File: config.mk
export PLATFORM = asap7
export DESIGN_NAME = entrada_teclado
export DESIGN_NICKNAME = d
export VERILOG_FILES = /design/src/rtl/entrada_teclado.sv
export SDC_FILE = /design/constraint.sdc
export NUM_CORES = 1
export LEC_CHECK = 0
export ABC_AREA = 1
export BUFFER_PORTS_ARGS = -buffer_cell BUFx4_ASAP7_75t_R
export CORE_MARGIN = 1
export CORE_UTILIZATION = 55
export CORNER = BC
export CTS_BUF_LIST = BUFx8_ASAP7_75t_R BUFx16f_ASAP7_75t_R
export DETAILED_ROUTE_END_ITERATION = 7
export GPL_TIMING_DRIVEN = 0
export PLACE_DENSITY_LB_ADDON = 0.12
export SYNTH_ARGS = -nofsm -noshare
export SYNTH_HDL_FRONTEND = slang
export SYNTH_SLANG_ARGS = --single-unit
export TNS_END_PERCENT = 30
File: constraint.sdc
# times in ps, capacitances in fF
create_clock -name clk -period 450 [get_ports clk]
set_clock_uncertainty 20 [all_clocks]
set_input_delay 90 -clock clk [delete_from_list [all_inputs] [get_ports clk]]
set_output_delay 90 -clock clk [all_outputs]
set_load 2 [all_outputs]
File: src/rtl/entrada_teclado.sv
// entrada_teclado: keypad capture into a 3-digit BCD buffer with a validated load strobe
module entrada_teclado #(
  parameter int NKEYS = 10,
  parameter int DIG_W = 4
) (
  input  logic             clk,
  input  logic             clrn,
  input  logic [NKEYS-1:0] teclado,
  input  logic             btn_load,
  input  logic             btn_clear,
  input  logic             en_entrada,
  output logic [DIG_W-1:0] unidades,
  output logic [DIG_W-1:0] dezenas,
  output logic [DIG_W-1:0] minutos,
  output logic             loadn,
  output logic             erro,
  output logic [1:0]       n_digitos
);
  typedef enum logic [1:0] {IDLE, ENTRADA, CARGA} state_t;
  state_t state;
  logic key_q, load_q, clear_q;
  logic key_any, key_ev, load_ev, clear_ev, one_hot;
  logic [DIG_W-1:0] v;
  assign key_any  = |teclado;
  assign key_ev   = key_any & ~key_q;
  assign load_ev  = btn_load & ~load_q;
  assign clear_ev = btn_clear & ~clear_q;
  assign one_hot  = $onehot(teclado);
  // encode the pressed key into its BCD value (only used when exactly one key is down)
  always_comb begin
    v = '0;
    for (int i = 0; i < NKEYS; i++)
      if (teclado[i]) v = DIG_W'(i);
  end
  // entry FSM: clear beats load beats key; strobes default inactive every cycle
  always_ff @(posedge clk) begin
    if (!clrn) begin
      state     <= IDLE;
      unidades  <= '0;
      dezenas   <= '0;
      minutos   <= '0;
      n_digitos <= '0;
      loadn     <= 1'b1;
      erro      <= 1'b0;
      key_q     <= 1'b0;
      load_q    <= 1'b0;
      clear_q   <= 1'b0;
    end else begin
      key_q   <= key_any;
      load_q  <= btn_load;
      clear_q <= btn_clear;
      loadn   <= 1'b1;
      erro    <= 1'b0;
      if (state == CARGA || clear_ev) begin
        state     <= IDLE;
        unidades  <= '0;
        dezenas   <= '0;
        minutos   <= '0;
        n_digitos <= '0;
      end else if (en_entrada && load_ev && state == ENTRADA) begin
        if (dezenas <= DIG_W'(5)) begin
          state <= CARGA;
          loadn <= 1'b0;
        end else begin
          erro <= 1'b1;
        end
      end else if (en_entrada && key_ev) begin
        if (one_hot) begin
          minutos   <= dezenas;
          dezenas   <= unidades;
          unidades  <= v;
          n_digitos <= (n_digitos == 2'd3) ? 2'd3 : n_digitos + 2'd1;
          state     <= ENTRADA;
        end else begin
          erro <= 1'b1;
        end
      end
    end
  end
endmodule

==> flow_metrics.py, run 1 <==
metrics = {
    "floorplanning": {
        "initial_core_util": 0.581,
        "fp.dieH_um": 7.63,
        "row_count": 20,
        "io_pins": 31,
        "dieArea_um2": 58.3,
        "core_um2": 30.0,
        "dieWidth_um": 7.63,
    },
    "synth": {
        "ys_seq_area_frac": 0.351,
        "postSynthCellCount": 141,
        "syn_nets": 158,
        "yosysTopAreaCell": "DFFHQNx1",
        "ys_warn_count": 1,
        "netlist_area_um2": 17.5,
        "ys_ff_latch": 21,
        "async_reset_ff_frac": 0,
        "synth_top_area_frac": 0.351,
        "synth_cell_types": 24,
        "synth.most_common_cell": "INVx1",
        "avgSynthCellArea_um2": 0.124,
        "synth.area.top_cells": "DFFHQNx1, NOR2x1, INVx1",
        "synth_ff_type": "DFFHQNx1",
        "ys_top_cells_by_count": "INVx1, NOR2x1, DFFHQNx1",
    },
    "clocking": {
        "cts_tree": "built",
        "ctsResizeCount": 0,
        "h-tree-depth": 1,
        "cts_setup_buffers": 0,
        "path_clk_slew_ps": 11,
        "cts_root_buf": "BUFx8",
        "cts_sinks": 21,
        "clk_latency_ps": 35,
        "cts_buffers": 3,
        "clockBufferDepth": 2,
        "postCtsHoldBufs": 0,
    },
    "worst_setup_path": {
        "crit_arrival_ps": 324,
        "reg2reg_depth": 7,
        "timing.rr.end": "dezenas[1]",
        "crit_fanout": 10,
        "cp.required_ps": 457,
        "path_class": "input pin to flip-flop",
        "cp-end-kind": "flip-flop",
        "crit_end": "dezenas[1]",
        "rrSetupSlack_ps": 257,
        "cp-startpoint": "teclado[1]",
        "worstSetupStartpointType": "input pin",
        "timing.rr.start": "state[1]",
    },
    "sta": {
        "drv_slew": 0,
        "finalHoldViolCount": 0,
        "fin_crit_ps": 317,
        "fin_crit_sh": 0.705,
        "grt_setup_unrepaired": "false",
        "slew_headroom": 0.803,
        "tns_ps": 0,
        "fmax_mhz": 3150,
        "tightest_slew_ps": 62.9,
        "setup_violations": 0,
    },
    "route": {
        "viasPerCell": 5.34,
        "first_iter_violations": 25,
        "route.detailed.drc": 0,
        "routed_wl_um": 279,
        "vias": 1149,
        "ant_nets": 0,
        "post_drt_wl_per_cell_um": 1.30,
        "drt-pass1-iter-count": 3,
    },
    "placed_design": {
        "routabilityCongestion": 0.490,
        "dp_hpwl_um": 235,
        "dp_cells": 211,
        "port_buffers": 30,
    },
    "pwr": {
        "pwr_density_cell_mw_per_mm2": 6930,
        "vdd_drop_max_mv": 6.11,
        "power.leakage_uw": 0.0140,
    },
    "global_routing": {
        "grt_max_degree": 13,
        "grt_pass1_wl_um": 496,
        "overflow": 0,
        "grt_pass1_vias": 1242,
        "grt.total_usage": 0.0638,
    },
    "final_layout": {
        "layout.nets": 193,
        "fill_cells": 188,
        "instances_no_fill": 215,
        "multiInputGateArea_um2": 9.51,
        "register_area_um2": 6.12,
        "final_core_util": 0.741,
        "drive_above_1_share": 0.337,
        "syn2layout_area_growth_pct": 27.6,
        "num_antenna_cells": 0,
    },
    "job": {
        "max_cap_viol_count": 0,
    },
    "worst_hold_path": {
        "hp-class": "flip-flop to flip-flop",
    },
    "outcome": {
        "outcome": "finished, final reports clean",
    },
}
-- worst min-delay path by stage --
| stage | start | endpoint | depth (start not counted) |
|---|---|---|---|
| final | n_digitos[1] | n_digitos[1] | 1 |
| after global routing | n_digitos[1] | n_digitos[1] | 1 |
| after CTS | n_digitos[1] | n_digitos[1] | 1 |
| after detailed placement | n_digitos[1] | n_digitos[1] | 1 |
| after global placement | n_digitos[1] | n_digitos[1] | 1 |
| after floorplan | n_digitos[1] | n_digitos[1] | 1 |
-- worst max-delay path: stages --
cell and delay (ps):
BUFx4 17, INVx1 11, FAx1 57, XNOR2x1 31, NAND3x1 14, XOR2x2 31
NOR3x2 19, BUFx12f 21, AO21x2 21, NOR2x2 7
-- where the power goes --
| group | switching, uW | internal (uW) |
|---|---|---|
| Combinational | 15.7 | 13.0 |
| Sequential | 0.321 | 71.2 |
| Clock | 23.0 | 31.0 |
-- through the flow --
step,worst slack (ps),hold WS [ps],cell area [um^2],total power [uW]
floorplan,126,15.3,17.5,94.3
finish,133,16.9,22.3,154
global route,123,18.5,22.3,158
CTS,134,16.9,22.3,155
global placement,96.6,16.0,21.7,102
detailed placement,92.8,16.6,21.7,103
-- layer usage --
layer / wire, um / part of all wire / track usage
M7: 0 / 0 / 0
M2: 100 / 0.36 / 0.125
M6: 0 / 0 / 0
M5: 11 / 0.039 / 0.0159
M4: 23 / 0.082 / 0.0304
M3: 144 / 0.52 / 0.139
-- kinds of logic (layout without fill, tap and decap cells) --
| group | Yosys count | count (layout) | share of synthesized area |
|---|---|---|---|
| simple gates | 52 | 52 | 0.314 |
| compound gates | 31 | 31 | 0.188 |
| xor+xnor | 2 | 2 | 0.0192 |
| flops | 21 | 21 | 0.351 |
| buf+inv | 33 | 67 | 0.104 |
| fa+ha+maj | 2 | 2 | 0.0234 |
-- state kept, by name, indices dropped and copies added (netlist names) --
name and count:
dezenas 4, clear_q 1, state 2, n_digitos 2, key_q 1, load_q 1
erro 1, unidades 4, minutos 4, loadn 1
-- cell type report --
cell class                      instances  share of cell area
Tap cell                               40              0.0524
Clock inverter                          1             0.00262
Multi-Input combinational cell         87               0.427
Inverter                               30              0.0589
Timing Repair Buffer                   30               0.138
Sequential cell                        21               0.275
Buffer                                  3              0.0229
Clock buffer                            3              0.0236
-- cell usage in the layout, fill, tap and decap left out --
master     n
NAND3x1    5
INVx2      1
AND2x2     3
NAND2x1    8
BUFx6f     1
FAx1       2
NOR2x2     6
DFFHQNx1  21
BUFx12f    1
XNOR2x1    1
OR4x1      1
AO21x2     5
OA21x2     4
OAI21x1    6
AND3x1     2
AOI21x1    6
INVx1     30
AO21x1     8
XOR2x2     1
NOR3x2     1
OR2x2      1
BUFx4     31
OA211x2    1
BUFx8      3
NOR2x1    25
AO221x1    1
Power figures use the tool's default switching activity.
==> run 2: changes to the inputs <==
--- a/config.mk
+++ b/config.mk
@@ -8,7 +8,7 @@
 export ABC_AREA = 1
 export BUFFER_PORTS_ARGS = -buffer_cell BUFx4_ASAP7_75t_R
 export CORE_MARGIN = 1
-export CORE_UTILIZATION = 55
+export CORE_UTILIZATION = 54
 export CORNER = BC
 export CTS_BUF_LIST = BUFx8_ASAP7_75t_R BUFx16f_ASAP7_75t_R
 export DETAILED_ROUTE_END_ITERATION = 7
==> constraint.sdc (replaced) <==
# times in ps, capacitances in fF
create_clock -name clk -period 310 [get_ports clk]
set_clock_uncertainty 20 [all_clocks]
set_input_delay 62 -clock clk [delete_from_list [all_inputs] [get_ports clk]]
set_output_delay 62 -clock clk [all_outputs]
set_load 2 [all_outputs]
==> run 2 against run 1 <==
Compared with the run above: core utilization is 0.76 points lower; critical path type unchanged; via count decreased by 0.78%; largest power group unchanged; sequential power rose by 45%; flip-flop and latch count unchanged.
==> flow_metrics.py, run 2 (synthesis gave the netlist of run 1 again) <==
metrics = {
    "outcome": {
        "outcome": "finished, final reports clean",
    },
    "route": {
        "vias": 1140,
        "route.detailed.drc": 0,
        "wl_m3_um": 134,
        "ant_nets": 0,
        "m2Wirelength_um": 100,
        "drt-pass1-iter-count": 2,
        "first_iter_violations": 13,
        "post_drt_wl_per_cell_um": 1.25,
        "routed_wl_um": 268,
        "dr_wl_m4_um": 21,
        "viasPerCell": 5.30,
    },
    "floorplanning": {
        "fp.dieH_um": 7.68,
        "dieArea_um2": 59.0,
        "initial_core_util": 0.575,
        "dieWidth_um": 7.68,
        "core_um2": 30.3,
        "row_count": 20,
        "io_pins": 31,
    },
    "sta": {
        "slew_headroom": 0.803,
        "finalHoldViolCount": 0,
        "drv_slew": 0,
        "hold-worst-slack_ps": 17.0,
        "fin_crit_sh": 0.923,
        "fin_ws_ps": 24.0,
        "setup_violations": 0,
        "grt_setup_unrepaired": "false",
        "tightest_slew_ps": 63.1,
        "fin_crit_ps": 286,
        "fmax_mhz": 3500,
    },
    "pwr": {
        "power.leakage_uw": 0.0140,
        "switching_share": 0.251,
        "seqPwrFrac": 0.466,
        "power.share.combinational": 0.186,
        "vdd_drop_max_mv": 6.58,
        "total_power_uw": 223,
        "switching_power_uw": 56.1,
        "pwr_density_cell_mw_per_mm2": 10000,
        "clock_power_share": 0.348,
        "p_int_uw": 167,
    },
    "final_layout": {
        "fill_cells": 174,
        "syn2layout_area_growth_pct": 27.5,
        "num_antenna_cells": 0,
        "final_area_um2": 22.2,
        "register_area_um2": 6.12,
        "reg_top3": "dezenas: 4 flops, minutos: 4 flops, unidades: 4 flops",
        "layout_common_cells": "INVx1, BUFx4, NOR2x1",
        "drive_above_1_share": 0.331,
        "layout.nets": 193,
        "multiInputGateArea_um2": 9.51,
    },
    "placed_design": {
        "routabilityCongestion": 0.494,
        "dpl_worst_slack_ps": -18.1,
        "port_buffers": 30,
        "placed_area_um2": 21.7,
        "dp_hpwl_um": 230,
    },
    "global_routing": {
        "grt_max_degree": 12,
        "overflow": 0,
        "grt_pass1_vias": 1277,
        "grt.total_usage": 0.0654,
        "grt_pass1_wl_um": 503,
    },
    "worst_setup_path": {
        "crit_fanout": 10,
        "cp-end-kind": "flip-flop",
        "reg2reg_depth": 7,
        "worstSetupStartpointType": "input pin",
        "path_class": "input pin to flip-flop",
        "cp.required_ps": 317,
        "crit_arrival_ps": 293,
    },
    "clocking": {
        "path_clk_slew_ps": 11,
        "cts_root_buf": "BUFx8",
        "clockBufferDepth": 2,
        "cts_buffers": 3,
        "h-tree-depth": 1,
        "clk_latency_ps": 34,
        "ctsResizeCount": 0,
        "postCtsHoldBufs": 0,
        "cts_tree": "built",
        "cts_sinks": 21,
        "cts_setup_buffers": 0,
    },
    "job": {
        "max_cap_viol_count": 0,
    },
    "worst_hold_path": {
        "hp-class": "flip-flop to flip-flop",
        "holdPathStages": 1,
    },
}
[run 2: cell count changes in the layout (fill, tap and decap cells not counted)]
cell | before | now
INVx1 | 30 | 31
INVx2 | 1 | 0
[run 2: critical path: stages]
cell	delay, ps
BUFx4	17
INVx1	11
FAx1	56
XNOR2x1	31
NAND3x1	14
XOR2x2	30
NOR3x2	19
BUFx12f	21
AO21x2	21
NOR2x2	7
[run 2: final timing paths]
kind	start	end	slack [ps]
worst max-delay path	teclado[1]	minutos[2]	24
worst min-delay path	n_digitos[1]	n_digitos[1]	17
worst max register to register	state[1]	minutos[2]	119
worst min register to register	n_digitos[1]	n_digitos[1]	17
[run 2: cell type report]
class	instances	area share
Sequential cell	21	0.275
Clock inverter	1	0.00197
Tap cell	40	0.0524
Clock buffer	3	0.0236
Multi-Input combinational cell	87	0.427
Inverter	30	0.0590
Timing Repair Buffer	30	0.138
Buffer	3	0.0229
[run 2: power groups by stage]
stage,Sequential [uW],Combinational (uW),Clock (uW)
3_3_place_gp,107,41.3,0
3_5_place_dp,107,41.8,0
2_1_floorplan,107,29.9,0
5_1_grt,104,43.5,80.1
6_report,104,41.6,77.7
4_1_cts,104,41.9,77.8
[run 2: stage by stage]
stage                     cells   util  TNS, ps
after global placement      211  0.715     -116
after global routing        215  0.734        0
final                       215  0.734        0
after detailed placement    211  0.715     -145
after CTS                   215  0.734        0
after floorplan             141      -        0
[run 2: routing by layer]
| metal | GRT usage | share of wire |
|---|---|---|
| M4 | 0.0297 | 0.078 |
| M3 | 0.136 | 0.50 |
| M7 | 0 | 0 |
| M5 | 0.0209 | 0.037 |
| M2 | 0.132 | 0.37 |
| M6 | 0 | 0 |
==> run 3: changes to the inputs <==
--- a/config.mk
+++ b/config.mk
@@ -6,7 +6,7 @@
 export NUM_CORES = 1
 export LEC_CHECK = 0
 export ABC_AREA = 1
-export BUFFER_PORTS_ARGS = -buffer_cell BUFx4_ASAP7_75t_R
+export BUFFER_PORTS_ARGS = -buffer_cell BUFx2_ASAP7_75t_R
 export CORE_MARGIN = 1
 export CORE_UTILIZATION = 54
 export CORNER = BC
==> run 3 against run 2 <==
Compared with the run above: final cell count stayed put; total power is 1.3% lower; highest routed layer unchanged; flip-flop and latch count stayed put; worst setup slack worse by 4.3 ps; global-route usage is 0.11 points lower; die area stayed put; largest cell class unchanged; non-clock buffer count stayed put; core utilization is 2.9 points lower; first-iteration DRC count is 23% higher; clock power is 0.6% lower.
==> flow_metrics.py, run 3 (synthesis gave the netlist of run 1 again) <==
metrics = {
    "worst_hold_path": {
        "hp-class": "flip-flop to flip-flop",
    },
    "route": {
        "dr_wl_m4_um": 27,
        "drt-pass1-iter-count": 2,
        "post_drt_wl_per_cell_um": 1.29,
        "routed_wl_um": 277,
        "vias": 1162,
        "route.detailed.drc": 0,
        "viasPerCell": 5.40,
        "first_iter_violations": 16,
        "maxUsedRoutingLayer": "M5",
        "m2Wirelength_um": 98,
        "wl_m3_um": 139,
        "ant_nets": 0,
    },
    "worst_setup_path": {
        "cp-end-kind": "flip-flop",
        "critPathTopFamily": "simple AND/OR/NAND/NOR gates",
        "crit_arrival_ps": 297,
        "path_class": "input pin to flip-flop",
        "cp.required_ps": 317,
        "crit_fanout": 10,
        "crit_top_cell": "NOR2x1",
        "critical_path_buf_inv_count": 3,
        "cp_cell_sequence": "BUFx2 -> INVx1 -> FAx1 -> XNOR2x1 -> NOR2x1 -> NOR2x1 -> NAND2x1 -> NOR3x2 -> BUFx12f -> AO21x2 -> NOR2x2",
        "worstSetupStartpointType": "input pin",
        "worst_path_max_delay_cell": "FAx1",
        "cpPeakStageDelay_ps": 60,
    },
    "floorplanning": {
        "dieArea_um2": 59.0,
        "fp.dieH_um": 7.68,
        "core_um2": 30.3,
        "dieWidth_um": 7.68,
        "initial_core_util": 0.575,
        "io_pins": 31,
        "row_count": 20,
    },
    "pwr": {
        "clock_power_share": 0.350,
        "seqPwrFrac": 0.472,
        "pwr_density_cell_mw_per_mm2": 10300,
        "power.share.combinational": 0.178,
        "power.leakage_uw": 0.0128,
        "total_power_uw": 220,
        "switching_power_uw": 55.9,
        "vdd_drop_max_mv": 6.97,
        "switching_share": 0.254,
        "p_int_uw": 164,
    },
    "clocking": {
        "path_clk_slew_ps": 11,
        "postCtsHoldBufs": 0,
        "cts_buffers": 3,
        "h-tree-depth": 1,
        "ctsResizeCount": 0,
        "clk_latency_ps": 34,
        "cts_sinks": 21,
        "cts_root_buf": "BUFx8",
        "cts_setup_buffers": 0,
        "clockBufferDepth": 2,
        "cts_tree": "built",
    },
    "placed_design": {
        "port_buffers": 30,
        "routabilityCongestion": 0.511,
        "dp_hpwl_um": 235,
    },
    "sta": {
        "finalHoldViolCount": 0,
        "setup_violations": 0,
        "slew_headroom": 0.785,
        "grt_setup_unrepaired": "false",
        "tns_ps": 0,
        "fmax_mhz": 3450,
        "tightest_slew_ps": 68.9,
        "hold-worst-slack_ps": 17.2,
        "fin_crit_sh": 0.936,
        "fin_crit_ps": 290,
        "drv_slew": 0,
    },
    "global_routing": {
        "grt.total_usage": 0.0642,
        "grt_pass1_vias": 1144,
        "grt_pass1_wl_um": 489,
        "grt_max_degree": 12,
        "overflow": 0,
    },
    "job": {
        "max_cap_viol_count": 0,
    },
    "final_layout": {
        "syn2layout_area_growth_pct": 22.5,
        "layout_common_cells": "INVx1, BUFx2, NOR2x1",
        "reg_top3": "dezenas: 4 flops, minutos: 4 flops, unidades: 4 flops",
        "num_antenna_cells": 0,
        "layout.nets": 193,
        "final_core_util": 0.705,
        "drive_above_1_share": 0.331,
        "layout_commonest_cell": "INVx1",
        "fill_cells": 173,
    },
    "outcome": {
        "outcome": "finished, final reports clean",
    },
}
run 3: cell types whose count changed in the layout (fill, tap and decap cells not counted):
cell	previous run	this run
BUFx2	0	30
BUFx4	31	1
run 3: layout make-up:
type / instances / area (um^2) / share of cell area
inverters: 30 / 1.31 / 0.0614
plain buffers: 3 / 0.510 / 0.0239
clock inverters: 1 / 0.0437 / 0.00205
clock buffers: 3 / 0.525 / 0.0246
flip-flops and latches: 21 / 6.12 / 0.286
multi-input cells: 87 / 9.51 / 0.445
well taps: 40 / 1.17 / 0.0546
repair buffers: 30 / 2.19 / 0.102
run 3: power groups by stage:
stage | Clock (uW) | Sequential [uW] | Combinational, uW
after global routing | 81.0 | 104 | 40.9
after floorplan | 0 | 107 | 29.9
after global placement | 0 | 107 | 38.7
after CTS | 78.4 | 104 | 39.4
final | 77.2 | 104 | 39.2
after detailed placement | 0 | 107 | 39.3
run 3: stage by stage:
step                      cells  area (um^2)  worst slack, ps
after CTS                   215         21.4             23.0
after global placement      211         20.8            -13.6
after global routing        215         21.4             14.2
final                       215         21.4             19.7
after detailed placement    211         20.8            -18.9
after floorplan             141         17.5             14.5
run 3: path summary, 6_finish.rpt:
kind	slack, ps	startpoint	end	cells past startpoint
setup / recovery	20	teclado[1]	dezenas[1]	11
hold / removal	17	n_digitos[1]	n_digitos[1]	1
setup reg to reg	118	state[1]	dezenas[1]	7
hold reg to reg	17	n_digitos[1]	n_digitos[1]	1
run 3: metal layers:
metal / track usage / vias to the layer above
M7: 0 / -
M1: - / 495
M6: 0 / 0
M4: 0.0297 / 18
M5: 0.0224 / 0
M3: 0.131 / 56
M2: 0.131 / 593
